===== config.mk =====
export PLATFORM = asap7
export DESIGN_NAME = scaler_cfg_ctrl_flat
export DESIGN_NICKNAME = d
export VERILOG_FILES = /design/src/rtl/scaler_cfg_ctrl_if.sv /design/src/rtl/scaler_cfg_ctrl.sv /design/src/flat_wrapper.sv
export SDC_FILE = /design/constraint.sdc
export NUM_CORES = 1
export LEC_CHECK = 0
export ABC_CLOCK_PERIOD_IN_PS = 310
export BUFFER_PORTS_ARGS = -buffer_cell BUFx4_ASAP7_75t_R
export CAP_MARGIN = 5
export CELL_PAD_IN_SITES_DETAIL_PLACEMENT = 0
export CELL_PAD_IN_SITES_GLOBAL_PLACEMENT = 1
export CORE_AREA = 2 2 20.3 20.5
export CORNER = BC
export CTS_CLUSTER_DIAMETER = 50
export CTS_CLUSTER_SIZE = 16
export DETAILED_ROUTE_END_ITERATION = 10
export DIE_AREA = 0 0 22.3 22.5
export HOLD_SLACK_MARGIN = 15.0
export PLACE_DENSITY_LB_ADDON = 0.1
export SLEW_MARGIN = 15
export SYNTH_ARGS = -nofsm -noshare
export SYNTH_HDL_FRONTEND = slang
export SYNTH_SLANG_ARGS = --single-unit

===== constraint.sdc =====
# times in ps, capacitances in fF
create_clock -name clk -period 310 [get_ports clk]
set_input_delay 15.5 -clock clk [delete_from_list [all_inputs] [get_ports clk]]
set_output_delay 15.5 -clock clk [all_outputs]
set_load 1 [all_outputs]

===== src/rtl/scaler_cfg_ctrl_if.sv =====
// rtl/scaler_cfg_ctrl_if.sv - software configuration bus for scaler_cfg_ctrl
//
// Purpose: groups the configuration write request (steps, line size, auto
// flag, write strobe) with its status returns (pending, applied, error).
// Ports (signals):
//   cfg_h_step_i, cfg_v_step_i  requested scale steps (master -> slave)
//   cfg_inline_size_i           requested input line size minus 1
//   cfg_auto_size_i             derive line size from measured width
//   cfg_wr_i                    one-cycle write strobe
//   cfg_pending_o               shadow written, not yet applied (slave -> master)
//   cfg_applied_o               one-cycle pulse when scaler registers update
//   cfg_err_o                   one-cycle pulse when a write is rejected
interface scaler_cfg_ctrl_if #(
    parameter int STEP_WIDTH = 16
);
    logic [STEP_WIDTH-1:0] cfg_h_step_i;
    logic [STEP_WIDTH-1:0] cfg_v_step_i;
    logic [STEP_WIDTH-1:0] cfg_inline_size_i;
    logic                  cfg_auto_size_i;
    logic                  cfg_wr_i;
    logic                  cfg_pending_o;
    logic                  cfg_applied_o;
    logic                  cfg_err_o;

    modport master (
        output cfg_h_step_i, cfg_v_step_i, cfg_inline_size_i, cfg_auto_size_i, cfg_wr_i,
        input  cfg_pending_o, cfg_applied_o, cfg_err_o
    );

    modport slave (
        input  cfg_h_step_i, cfg_v_step_i, cfg_inline_size_i, cfg_auto_size_i, cfg_wr_i,
        output cfg_pending_o, cfg_applied_o, cfg_err_o
    );
endinterface


===== src/rtl/scaler_cfg_ctrl.sv =====
// rtl/scaler_cfg_ctrl.sv - frame-synchronous configuration controller for the bilinear scaler
//
// Purpose: holds software writes in shadow registers and moves them to the
// scaler's reg_* inputs only during vertical blanking; measures input frame
// geometry; gates video until the first frame boundary after reset.
// Ports:
//   clk, rst_n                 clock, asynchronous active-low reset
//   cfg                        configuration bus (slave side)
//   de_i, hs_i, vs_i           input video timing (hs high = line blank, vs high = active)
//   vid_en_o                   gate for de/hs/vs into the scaler
//   reg_h_scale_step_o         horizontal step to scaler
//   reg_v_scale_step_o         vertical step to scaler
//   reg_v_scale_inline_size_o  input line size minus 1 to scaler
//   meas_width_o               de count of the last line of the previous frame
//   meas_lines_o               active line count of the previous frame
module scaler_cfg_ctrl #(
    parameter int SCALE_STEP = 128,
    parameter int STEP_WIDTH = 16,
    parameter int CNT_WIDTH  = 16
) (
    input  logic                  clk,
    input  logic                  rst_n,
    scaler_cfg_ctrl_if.slave      cfg,
    input  logic                  de_i,
    input  logic                  hs_i,
    input  logic                  vs_i,
    output logic                  vid_en_o,
    output logic [STEP_WIDTH-1:0] reg_h_scale_step_o,
    output logic [STEP_WIDTH-1:0] reg_v_scale_step_o,
    output logic [STEP_WIDTH-1:0] reg_v_scale_inline_size_o,
    output logic [CNT_WIDTH-1:0]  meas_width_o,
    output logic [CNT_WIDTH-1:0]  meas_lines_o
);

    typedef enum logic [1:0] {
        ST_SYNC,
        ST_BLANK,
        ST_ACTIVE
    } state_t;

    state_t state_q, state_d;

    logic [STEP_WIDTH-1:0] sh_h_q, sh_v_q, sh_inline_q;
    logic                  sh_auto_q;
    logic                  pending_q, applied_q, err_q, vid_en_q;
    logic [STEP_WIDTH-1:0] h_q, v_q, inline_q, inline_d;
    logic [CNT_WIDTH-1:0]  pix_q, line_q, width_run_q, meas_width_q, meas_lines_q;
    logic                  hs_prev_q;

    logic wr_ok, wr_bad, apply, enter_active, leave_active, hs_rise;

    assign wr_ok        = cfg.cfg_wr_i && (cfg.cfg_h_step_i != '0) && (cfg.cfg_v_step_i != '0);
    assign wr_bad       = cfg.cfg_wr_i && !wr_ok;
    // A write in the same cycle as an apply opportunity defers the apply so
    // the freshly written values are the ones that land.
    assign apply        = (state_q == ST_BLANK) && pending_q && !cfg.cfg_wr_i;
    assign enter_active = (state_q == ST_BLANK) && vs_i;
    assign leave_active = (state_q == ST_ACTIVE) && !vs_i;
    assign hs_rise      = hs_i && !hs_prev_q;

    always_comb begin
        state_d = state_q;
        case (state_q)
            ST_SYNC:   if (!vs_i) state_d = ST_BLANK;
            ST_BLANK:  if (vs_i)  state_d = ST_ACTIVE;
            ST_ACTIVE: if (!vs_i) state_d = ST_BLANK;
            default:   state_d = ST_SYNC;
        endcase
    end

    // Auto mode tracks the measured width; a zero width (no counted line)
    // keeps whatever size the scaler already has.
    always_comb begin
        inline_d = sh_inline_q;
        if (sh_auto_q) begin
            if (meas_width_q != '0) begin
                inline_d = STEP_WIDTH'(meas_width_q - CNT_WIDTH'(1));
            end else begin
                inline_d = inline_q;
            end
        end
    end

    always_ff @(posedge clk or negedge rst_n) begin
        if (!rst_n) begin
            state_q      <= ST_SYNC;
            vid_en_q     <= 1'b0;
            sh_h_q       <= STEP_WIDTH'(SCALE_STEP);
            sh_v_q       <= STEP_WIDTH'(SCALE_STEP);
            sh_inline_q  <= '0;
            sh_auto_q    <= 1'b0;
            pending_q    <= 1'b0;
            applied_q    <= 1'b0;
            err_q        <= 1'b0;
            h_q          <= STEP_WIDTH'(SCALE_STEP);
            v_q          <= STEP_WIDTH'(SCALE_STEP);
            inline_q     <= '0;
            pix_q        <= '0;
            line_q       <= '0;
            width_run_q  <= '0;
            meas_width_q <= '0;
            meas_lines_q <= '0;
            hs_prev_q    <= 1'b0;
        end else begin
            state_q   <= state_d;
            vid_en_q  <= (state_d != ST_SYNC);
            hs_prev_q <= hs_i;
            err_q     <= wr_bad;
            applied_q <= apply;

            if (wr_ok) begin
                sh_h_q      <= cfg.cfg_h_step_i;
                sh_v_q      <= cfg.cfg_v_step_i;
                sh_inline_q <= cfg.cfg_inline_size_i;
                sh_auto_q   <= cfg.cfg_auto_size_i;
                pending_q   <= 1'b1;
            end else if (apply) begin
                pending_q <= 1'b0;
            end else if (sh_auto_q && leave_active && (width_run_q != meas_width_q)) begin
                pending_q <= 1'b1;
            end

            if (apply) begin
                h_q      <= sh_h_q;
                v_q      <= sh_v_q;
                inline_q <= inline_d;
            end

            if (enter_active) begin
                pix_q  <= '0;
                line_q <= '0;
            end else if (state_q == ST_ACTIVE) begin
                if (hs_i) begin
                    pix_q <= '0;
                end else if (de_i && (pix_q != '1)) begin
                    pix_q <= pix_q + CNT_WIDTH'(1);
                end
                // Lines without any de are not counted and do not touch width.
                if (hs_rise && (pix_q != '0)) begin
                    width_run_q <= pix_q;
                    if (line_q != '1) begin
                        line_q <= line_q + CNT_WIDTH'(1);
                    end
                end
                if (leave_active) begin
                    meas_width_q <= width_run_q;
                    meas_lines_q <= line_q;
                end
            end
        end
    end

    assign cfg.cfg_pending_o  = pending_q;
    assign cfg.cfg_applied_o  = applied_q;
    assign cfg.cfg_err_o      = err_q;
    assign vid_en_o                  = vid_en_q;
    assign reg_h_scale_step_o        = h_q;
    assign reg_v_scale_step_o        = v_q;
    assign reg_v_scale_inline_size_o = inline_q;
    assign meas_width_o              = meas_width_q;
    assign meas_lines_o              = meas_lines_q;

endmodule

===== src/flat_wrapper.sv =====
// flat-port wrapper written by rule: the top's interface ports become plain ports
module scaler_cfg_ctrl_flat 
#(
    parameter int SCALE_STEP = 128,
    parameter int STEP_WIDTH = 16,
    parameter int CNT_WIDTH  = 16
)
  (clk, rst_n, de_i, hs_i, vs_i, vid_en_o, reg_h_scale_step_o, reg_v_scale_step_o, reg_v_scale_inline_size_o, meas_width_o, meas_lines_o, cfg_cfg_h_step_i, cfg_cfg_v_step_i, cfg_cfg_inline_size_i, cfg_cfg_auto_size_i, cfg_cfg_wr_i, cfg_cfg_pending_o, cfg_cfg_applied_o, cfg_cfg_err_o);
  scaler_cfg_ctrl_if #(.STEP_WIDTH(STEP_WIDTH)) cfg_i ();
  input  logic clk;
  input  logic rst_n;
  input  logic de_i;
  input  logic hs_i;
  input  logic vs_i;
  output logic vid_en_o;
  output logic [STEP_WIDTH-1:0] reg_h_scale_step_o;
  output logic [STEP_WIDTH-1:0] reg_v_scale_step_o;
  output logic [STEP_WIDTH-1:0] reg_v_scale_inline_size_o;
  output logic [CNT_WIDTH-1:0] meas_width_o;
  output logic [CNT_WIDTH-1:0] meas_lines_o;
  input wire logic [$bits(cfg_i.cfg_h_step_i)-1:0] cfg_cfg_h_step_i;
  input wire logic [$bits(cfg_i.cfg_v_step_i)-1:0] cfg_cfg_v_step_i;
  input wire logic [$bits(cfg_i.cfg_inline_size_i)-1:0] cfg_cfg_inline_size_i;
  input wire logic [$bits(cfg_i.cfg_auto_size_i)-1:0] cfg_cfg_auto_size_i;
  input wire logic [$bits(cfg_i.cfg_wr_i)-1:0] cfg_cfg_wr_i;
  output wire logic [$bits(cfg_i.cfg_pending_o)-1:0] cfg_cfg_pending_o;
  output wire logic [$bits(cfg_i.cfg_applied_o)-1:0] cfg_cfg_applied_o;
  output wire logic [$bits(cfg_i.cfg_err_o)-1:0] cfg_cfg_err_o;
  assign cfg_i.cfg_h_step_i = cfg_cfg_h_step_i;
  assign cfg_i.cfg_v_step_i = cfg_cfg_v_step_i;
  assign cfg_i.cfg_inline_size_i = cfg_cfg_inline_size_i;
  assign cfg_i.cfg_auto_size_i = cfg_cfg_auto_size_i;
  assign cfg_i.cfg_wr_i = cfg_cfg_wr_i;
  assign cfg_cfg_pending_o = cfg_i.cfg_pending_o;
  assign cfg_cfg_applied_o = cfg_i.cfg_applied_o;
  assign cfg_cfg_err_o = cfg_i.cfg_err_o;
  scaler_cfg_ctrl #(.SCALE_STEP(SCALE_STEP), .STEP_WIDTH(STEP_WIDTH), .CNT_WIDTH(CNT_WIDTH)) u_core (.clk(clk), .rst_n(rst_n), .cfg(cfg_i), .de_i(de_i), .hs_i(hs_i), .vs_i(vs_i), .vid_en_o(vid_en_o), .reg_h_scale_step_o(reg_h_scale_step_o), .reg_v_scale_step_o(reg_v_scale_step_o), .reg_v_scale_inline_size_o(reg_v_scale_inline_size_o), .meas_width_o(meas_width_o), .meas_lines_o(meas_lines_o));
endmodule

# Word-level counts from Yosys, hierarchy flattened

Index checks and enable logic that the tools add are counted.

Flip-flop bits (word level): 184
Bits in latches: 0
Memory bits (writable): 0
Memory bits (read-only): 0
Input port bits: 55
Memories: 0

Add/sub/neg operators: 3
Multipliers: 0
Divide/modulo/power cells: 0
Magnitude comparators: 0
Eq/ne operators: 6
Shift-type cells: 0
Mux-type cells: 16
Bitwise logic cells: 1
Reduce and logical (&&, ||, !) cells: 33

Operators by type and width:

| operator              | count |
|---|---|
| $mux 16               | 10 |
| $reduce_bool 16->1    | 4 |
| $add 16x1->16 const B | 2 |
| $ne 16x16->1 const B  | 2 |
| $ne 16x16->1          | 1 |
| $sub 16x1->16 const B | 1 |
| $logic_and 1x1->1     | 12 |
| $reduce_and 3->1      | 3 |
| $reduce_bool 2->1     | 4 |
| $reduce_bool 3->1     | 2 |
| $logic_not 1->1       | 4 |
| $mux 2                | 2 |
| $pmux 2 s2            | 1 |
| $reduce_and 2->1      | 2 |
| $mux 1                | 3 |
| $eq 2x1->1 const B    | 1 |
| $eq 2x2->1 const B    | 1 |
| $logic_not 2->1       | 1 |
| $ne 2x2->1 const B    | 1 |
| $reduce_or 2->1       | 1 |
| $not 1->1             | 1 |

# Logic depth before layout (Yosys ltp)

Gate-level depths: netlist of the first run.

Word-level depth: 7
Mapped depth: 9

# Least setup slack after synthesis of the first run

Ideal clock, no wire load.

Kind: register to register
Start point: register u_core.pix_q[1]
End point: register u_core.pix_q[3]
Data arrival time: 233.0 ps
Path slack: 62.2 ps
Stages on the path, launching flop included: 9
Path buffers: 2
Period minus slack after synthesis: 247.8 ps
Cells stage by stage: DFFASRHQNx1 OR5x1 BUFx2 OR5x1 OA31x2 OA21x2 BUFx3 AOI21x1 AO21x1

Cells in the longest elaborated chain, start to end: 5
Elaborated cells between the ends (all ways): 9
Classes of those cells: 1 x add/sub; 1 x eq/ne; 4 x mux; 3 x reduce/logical

Ends and longest elaborated chain:

| item                   | RTL line               | RTL |
|---|---|---|
| start, declared        | scaler_cfg_ctrl.sv:47  | `logic [CNT_WIDTH-1:0] pix_q, line_q, width_run_q, meas_width_q, meas_lines_q;` |
| start signal, assigned | scaler_cfg_ctrl.sv:136 | `pix_q <= pix_q + CNT_WIDTH'(1);` |
| $add 16x1->16          | scaler_cfg_ctrl.sv:136 |  |
| $mux 16                | scaler_cfg_ctrl.sv:135 | `end else if (de_i && (pix_q != '1)) begin` |
| $mux 16                | scaler_cfg_ctrl.sv:133 | `if (hs_i) begin` |
| $mux 16                | scaler_cfg_ctrl.sv:132 | `end else if (state_q == ST_ACTIVE) begin` |
| $mux 16                | scaler_cfg_ctrl.sv:129 | `if (enter_active) begin` |

Parallel ways exist; a longest one is shown, timed or not. The select of a mux whose other input is x is not followed.
A chain may end at the register's enable or synchronous reset.

# Final worst setup path of the first run

Start point: register u_core.line_q[2]
End point: register u_core.line_q[11]

Cells in the longest elaborated chain, start to end: 5
Elaborated cells between the ends (all ways): 8
Classes of those cells: 1 x add/sub; 1 x eq/ne; 4 x mux; 2 x reduce/logical

Ends and longest elaborated chain:

| item                   | RTL line               | RTL |
|---|---|---|
| start, declared        | scaler_cfg_ctrl.sv:47  |  |
| start signal, assigned | scaler_cfg_ctrl.sv:142 | `line_q <= line_q + CNT_WIDTH'(1);` |
| $add 16x1->16          | scaler_cfg_ctrl.sv:142 |  |
| $mux 16                | scaler_cfg_ctrl.sv:141 | `if (line_q != '1) begin` |
| $mux 16                | scaler_cfg_ctrl.sv:139 | `if (hs_rise && (pix_q != '0)) begin` |
| $mux 16                | scaler_cfg_ctrl.sv:132 |  |
| $mux 16                | scaler_cfg_ctrl.sv:129 |  |

Parallel ways exist; a longest one is shown, timed or not. The select of a mux whose other input is x is not followed.

==> metrics, run 1 <==
status=finished clean; Max FO, Critical Path=11; Worst IR Drop VDD=5.24 mV; H-tree levels=4; Register Area=69.8 sq um; pin count of the biggest net entering global routing=68; vias=9,797; Final nets=1,480; final core occ=0.547; r2r setup slk=36 ps; Crit. End Element=flip-flop; CP Data Arrival Time=332 ps; Post-Route WL=3.09 mm; Vias/cell=6.23; Die Wd=22.3 microns; Final Hold Viols=0; IO Pins=139; starting density of the core=0.402; DIE HEIGHT=22.5 microns; Ys Warns=1; Avg WL per Cell=1.96 microns; slew at the pin closest to its max-slew limit=216 ps; Final Setup Violations=0; r2r startpoint=u_core.line_q[2]$_DFFE_PN0P_; hold_sp=cfg_cfg_v_step_i[14]; Synth cell types=39; #FFs+latches synth=184; post-cts resize count=0; r2r worst-path depth=6; Hold Path End=u_core.sh_v_q[14]$_DFFE_PN0P_; Synth top area share=0.527; Pins Over Slew Limit=0; clk slew on worst S/H paths=15 ps; pre-CTS setup slack=41.6 ps; share of layout cells above drive strength 1=0.453; multi-input logic area=53.6 sq um; final worst slack=36.4 ps; clock sink count=184; Antenna Violating Nets Remaining=0; Hold Crit Depth=6; vias in the first global route=8,990; first-pass GRT wire length=4.88 mm; HPWL after detailed placement=2.17 mm; DRC=0; CTS buffer count=17; Hold Crit Class=in -> reg; Lkg Pwr=96.3 nW; # diodes=0; Area contributors post-synth=DFFASRHQNx1, OA21x2, NAND2x1; Yosys top cell by area=DFFASRHQNx1; Final Wtd Congestion=0.541; clock skew=4.87 ps; Die ar.=502 sq um; sequential element share of the synthesized area=0.527; Crit Path Class=reg -> reg; Root Buffer Master=BUFx4; Rel. slew slack=0.325; core area=329 sq um; Rows=67; setup TNS=0 ps; PnR Total Power=3.11 mW; final worst path period share=0.883; WP data required=368 ps; Worst Setup Start Kind=flip-flop; total track usage=0.0755; Post-Syn Area per Cell=0.151 sq um; Mapped Area=132 sq um; CTS tree=done; min Tclk post-route=274 ps; Worst-Skew Late Latency=65 ps; unrepaired setup endpoints after global routing=no; Synth Instances=876; RR Endpoint=u_core.line_q[11]$_DFFE_PN0P_; 1st-pass router iterations=4; GRT overflow=0; worst-case clock buffer depth=2; # port buffers=138; Cell Pwr Density=17,300 mW/mm^2; Max Cap Viol=0; Area growth syn-to-layout=35.9%; max frequency=3650 MHz; Fill cells=1,792; initial DRC count=150
[power breakdown]
part           switching, mW  internal [mW]  leakage, nW
clock network          0.342          0.469         5.25
registers              0.173           1.05         21.8
logic                  0.412          0.666         69.3
total                  0.927           2.19         96.3
[metrics by stage]
stage          hold slack (ps)  area, sq um  instances
2_1_floorplan            -10.3          140       1059
3_3_place_gp              24.0          157       1308
3_5_place_dp              24.1          157       1308
4_1_cts                   15.1          180       1568
5_1_grt                   14.5          180       1572
6_report                  18.8          180       1572
[sequential cells by signal, indices dropped and copies added (netlist names), 2 cells and up]
| signal | flops |
|---|---|
| u_core.sh_h_q | 16 |
| u_core.width_run_q | 16 |
| u_core.state_q | 2 |
| u_core.sh_inline_q | 16 |
| u_core.meas_lines_o | 16 |
| u_core.reg_h_scale_step_o | 16 |
| u_core.pix_q | 16 |
| u_core.reg_v_scale_inline_size_o | 16 |
| u_core.reg_v_scale_step_o | 16 |
| u_core.line_q | 16 |
| u_core.meas_width_o | 16 |
| u_core.sh_v_q | 16 |
[cell usage after synthesis]
cell and n:
BUFx12f 1, NOR2x1 17, OA31x2 1, TIEHIx1 1
AO21x1 31, OR4x2 3, OA211x2 15, AND2x4 1
OR2x2 7, AND4x1 5, OA33x2 1, XOR2x2 17
OA21x2 126, BUFx3 7, OAI21x1 6, XNOR2x2 16
NAND2x1 137, DFFASRHQNx1 184, BUFx6f 1, AND5x1 3
BUFx2 37, OAI22x1 1, OR3x2 2, OR5x1 8
AND4x2 5, AND3x2 1, AND3x1 32, BUFx4f 1
AOI22x1 3, OR3x4 2, AND2x2 20, INVx1 121
AOI21x1 31, OR4x1 16, NOR3x1 2, AO32x1 5
AO221x2 3, OR2x4 2, OR3x1 4
[layout by cell type, fill, tap and decap left out, types with 3 or more instances in the layout]
cell	netlist	routed
BUFx3	7	19
XOR2x2	17	17
BUFx12	0	5
AND2x2	20	20
AND4x2	5	5
AND5x1	3	3
XNOR2x2	16	16
OR5x1	8	8
NOR2x1	17	17
OA211x2	15	15
OR4x1	16	16
OR2x2	7	7
AND4x1	5	5
INVx3	0	3
AND3x1	32	31
BUFx2	37	232
NAND2x1	137	136
BUFx4	0	139
BUFx10	0	16
DFFASRHQNx1	184	184
BUFx6f	1	4
AOI22x1	3	3
AO32x1	5	5
AOI21x1	31	31
OA21x2	126	126
OAI21x1	6	6
BUFx8	0	3
AO21x1	31	31
TIEHIx1	1	184
INVx1	121	120
AO221x2	3	3
OR4x2	3	3
OR3x1	4	4
[layer usage]
metal	global-route usage	wire (microns)
M2	0.177	1280
M3	0.151	1510
M4	0.0190	193
M5	0.0210	105
M6	0	0
M7	0	0
[cells by family (layout without fill, tap and decap cells)]
group	count (synthesis)	after routing	share of synthesized area
other	1	184	0.000330
xor gates and xnor gates	33	33	0.0400
AOI/OAI and AO/OA	223	223	0.179
and+or+nand+nor	267	267	0.186
DFF	184	184	0.527
buffers and inverters	168	547	0.0689
[worst max-delay path by stage]
stage | end | cells past startpoint | from
3_5_place_dp | u_core.line_q[11]$_DFFE_PN0P_ | 6 | u_core.line_q[1]$_DFFE_PN0P_
4_1_cts | u_core.line_q[11]$_DFFE_PN0P_ | 6 | u_core.line_q[1]$_DFFE_PN0P_
3_3_place_gp | u_core.line_q[11]$_DFFE_PN0P_ | 6 | u_core.line_q[1]$_DFFE_PN0P_
5_1_grt | u_core.line_q[11]$_DFFE_PN0P_ | 6 | u_core.line_q[1]$_DFFE_PN0P_
6_report | u_core.line_q[11]$_DFFE_PN0P_ | 6 | u_core.line_q[2]$_DFFE_PN0P_
2_1_floorplan | u_core.pix_q[3]$_DFFE_PN0P_ | 8 | u_core.pix_q[1]$_DFFE_PN0P_
[timing repair]
item | in CTS | in global routing
hold endpoints to repair | 136 | 4
setup buffers | 0 | 0
hold buffers | 228 | 4
setup endpoints to repair | 0 | 0
[critical path: stages, from the launching register on]
cell and delay [ps]:
DFFASRHQNx1 58, OR4x2 40, OR5x1 55, OR3x2 44, AND2x4 23, AND5x1 20
AO221x2 24
[area by class of cell]
| type | count | area share |
|---|---|---|
| flip-flops and latches | 184 | 0.388 |
| multi-input cells | 523 | 0.298 |
| repair buffers | 394 | 0.187 |
| tie cells | 184 | 0.0447 |
| inverters | 121 | 0.0295 |
| clock buffers | 25 | 0.0281 |
| well taps | 134 | 0.0217 |
| clock inverters | 7 | 0.00332 |
Power figures use the tool's default switching activity.
==> run 2, diff against run 1 <==
Settings changed: GPL_TIMING_DRIVEN set to 0.
==> metrics, run 2 (synthesis gave the netlist of run 1 again) <==
Rel. slew slack=0.365 (was 0.325); Area growth syn-to-layout=36.7% (was 35.9%); cell family with most CP delay=simple AND/OR/NAND/NOR gates (unchanged); 1st-pass router iterations=3 (was 4); clk slew on worst S/H paths=15 ps (about the same); CTS tree=done (unchanged); Pins Over Slew Limit=0 (unchanged); worst hold slack=18.2 ps (was 18.8 ps); Top Layer Used=M5 (unchanged); Antenna Violating Nets Remaining=0 (unchanged); Worst Setup Start Kind=flip-flop (unchanged); first-pass GRT wire length=5.12 mm (was 4.88 mm); Final Wtd Congestion=0.542 (was 0.541); total track usage=0.0791 (was 0.0755); share of layout cells above drive strength 1=0.460 (was 0.453); Final Setup Violations=0 (unchanged); worst-case clock buffer depth=2 (unchanged); Lkg Pwr=97.1 nW (was 96.3 nW); slowest cell on the critical path=DFFASRHQNx1 (unchanged); Root Buffer Master=BUFx4 (unchanged); slew at the pin closest to its max-slew limit=203 ps (was 216 ps); Worst IR Drop VDD=4.53 mV (was 5.24 mV); # port buffers=137 (was 138); DIE HEIGHT=22.5 microns (unchanged); Worst-Skew Late Latency=64 ps (was 65 ps); max frequency=3710 MHz (was 3650 MHz); routed length on M2=1.28 mm (unchanged); H-tree levels=4 (unchanged); DR WL M4=216 microns (was 193 microns); final worst path period share=0.869 (was 0.883); Final nets=1,504 (was 1,480); Cell Pwr Density=16,900 mW/mm^2 (was 17,300 mW/mm^2); Vias/cell=6.30 (was 6.23); Max Cap Viol=0 (unchanged); initial DRC count=196 (was 150); Hold Crit Class=in -> reg (unchanged); unrepaired setup endpoints after global routing=no (unchanged); Die ar.=502 sq um (unchanged); min Tclk post-route=270 ps (was 274 ps); PnR Total Power=3.06 mW (was 3.11 mW); GRT overflow=0 (unchanged); Avg WL per Cell=2.03 microns (was 1.96 microns); core area=329 sq um (unchanged); clock sink count=184 (unchanged); Buf/Inv on CP=2 (was 0); Crit path largest cell delay=60 ps (was 58 ps); Post-Route WL=3.24 mm (was 3.09 mm); Die Wd=22.3 microns (unchanged); pin count of the biggest net entering global routing=68 (unchanged); vias in the first global route=9,386 (was 8,990); Crit Path Class=reg -> reg (unchanged); WP data required=358 ps (was 368 ps); setup TNS=0 ps (unchanged); routed wire length on M3=1.62 mm (was 1.51 mm); critical-path cell list=OR5x1 -> BUFx2 -> OR5x1 -> OA31x2 -> OA21x2 -> BUFx3 -> AOI21x1 -> AO21x1 (was OR4x2 -> OR5x1 -> OR3x2 -> AND2x4 -> AND5x1 -> AO221x2); starting density of the core=0.402 (unchanged); Final Hold Viols=0 (unchanged); CTS buffer count=17 (unchanged); clock skew=4.16 ps (was 4.87 ps); status=finished clean (unchanged); # diodes=0 (unchanged); HPWL after detailed placement=2.32 mm (was 2.17 mm); DRC=0 (unchanged); vias=10,100 (was 9,797); post-cts resize count=0 (unchanged); Crit. End Element=flip-flop (unchanged); setup repair bufs after CTS=0 (unchanged); IO Pins=139 (unchanged); most frequent cells in the layout=BUFx2, DFFASRHQNx1, TIEHIx1 (unchanged); Max FO, Critical Path=10 (was 11); Rows=67 (unchanged); CP Data Arrival Time=318 ps (was 332 ps); CP most frequent cell=OR5x1; count of hold-fix buffers inserted at cts=231 (was 228); most common cell after layout, fill and taps aside=BUFx2 (unchanged)
[run 2: cell types whose count changed in the layout (fill, tap and decap cells not counted), moves of 2 or more]
cell,change
BUFx8,-3
BUFx3,-12
BUFx16f,+2
BUFx6f,-3
BUFx12,-2
BUFx4,-2
BUFx2,+37
INVx5,+3
[run 2: worst min-delay path: stages]
cell    delay (ps)
BUFx2           10
BUFx2           12
BUFx4           17
BUFx2           13
OA21x2          16
BUFx2           12
[run 2: power breakdown]
group / switching, mW / internal (mW) / leakage [nW]
Clock: 0.359 / 0.394 / 4.69
Sequential: 0.167 / 1.05 / 21.8
Combinational: 0.420 / 0.670 / 70.7
[run 2: layout make-up]
class,instances,area [sq um]
Buffer,47,3.83
Tap cell,134,3.91
Tie cell,184,8.05
Fill cell,1786,148
Multi-Input combinational cell,523,53.6
Clock inverter,12,1.06
Sequential cell,184,69.8
Clock buffer,20,4.07
Inverter,121,5.29
Timing Repair Buffer,371,31.6
[run 2: per-stage QoR]
stage	std cells	utilization	setup slack [ps]	instance area [sq um]
2_1_floorplan	1059	-	62.2	140
3_3_place_gp	1330	0.481	45.2	158
3_5_place_dp	1332	0.483	44.3	159
4_1_cts	1595	0.550	39.9	181
5_1_grt	1596	0.550	31.6	181
6_report	1596	0.550	40.5	181
[run 2: worst paths after layout]
kind | from | end | slack, ps | depth (start not counted)
max | u_core.pix_q[0]$_DFFE_PN0P_ | u_core.pix_q[12]$_DFFE_PN0P_ | 40 | 8
min in group asynchronous | rst_n | u_core.width_run_q[4]$_DFFE_PN0P_ | 20 | 7
max reg2reg | u_core.pix_q[0]$_DFFE_PN0P_ | u_core.pix_q[12]$_DFFE_PN0P_ | 40 | 8
max in group asynchronous | rst_n | u_core.reg_v_scale_step_o[7]$_DFFE_PN1P_ | 115 | 7
min reg2reg | u_core.reg_v_scale_inline_size_o[7]$_DFFE_PN0P_ | u_core.reg_v_scale_inline_size_o[7]$_DFFE_PN0P_ | 39 | 1
min | cfg_cfg_v_step_i[7] | u_core.sh_v_q[7]$_DFFE_PN1P_ | 18 | 6
[run 2: layer usage]
| layer | track usage | vias to the layer above |
|---|---|---|
| M1 | - | 3828 |
| M2 | 0.180 | 5680 |
| M3 | 0.163 | 445 |
| M4 | 0.0205 | 105 |
| M5 | 0.0223 | 0 |
| M6 | 0 | 0 |
| M7 | 0 | - |
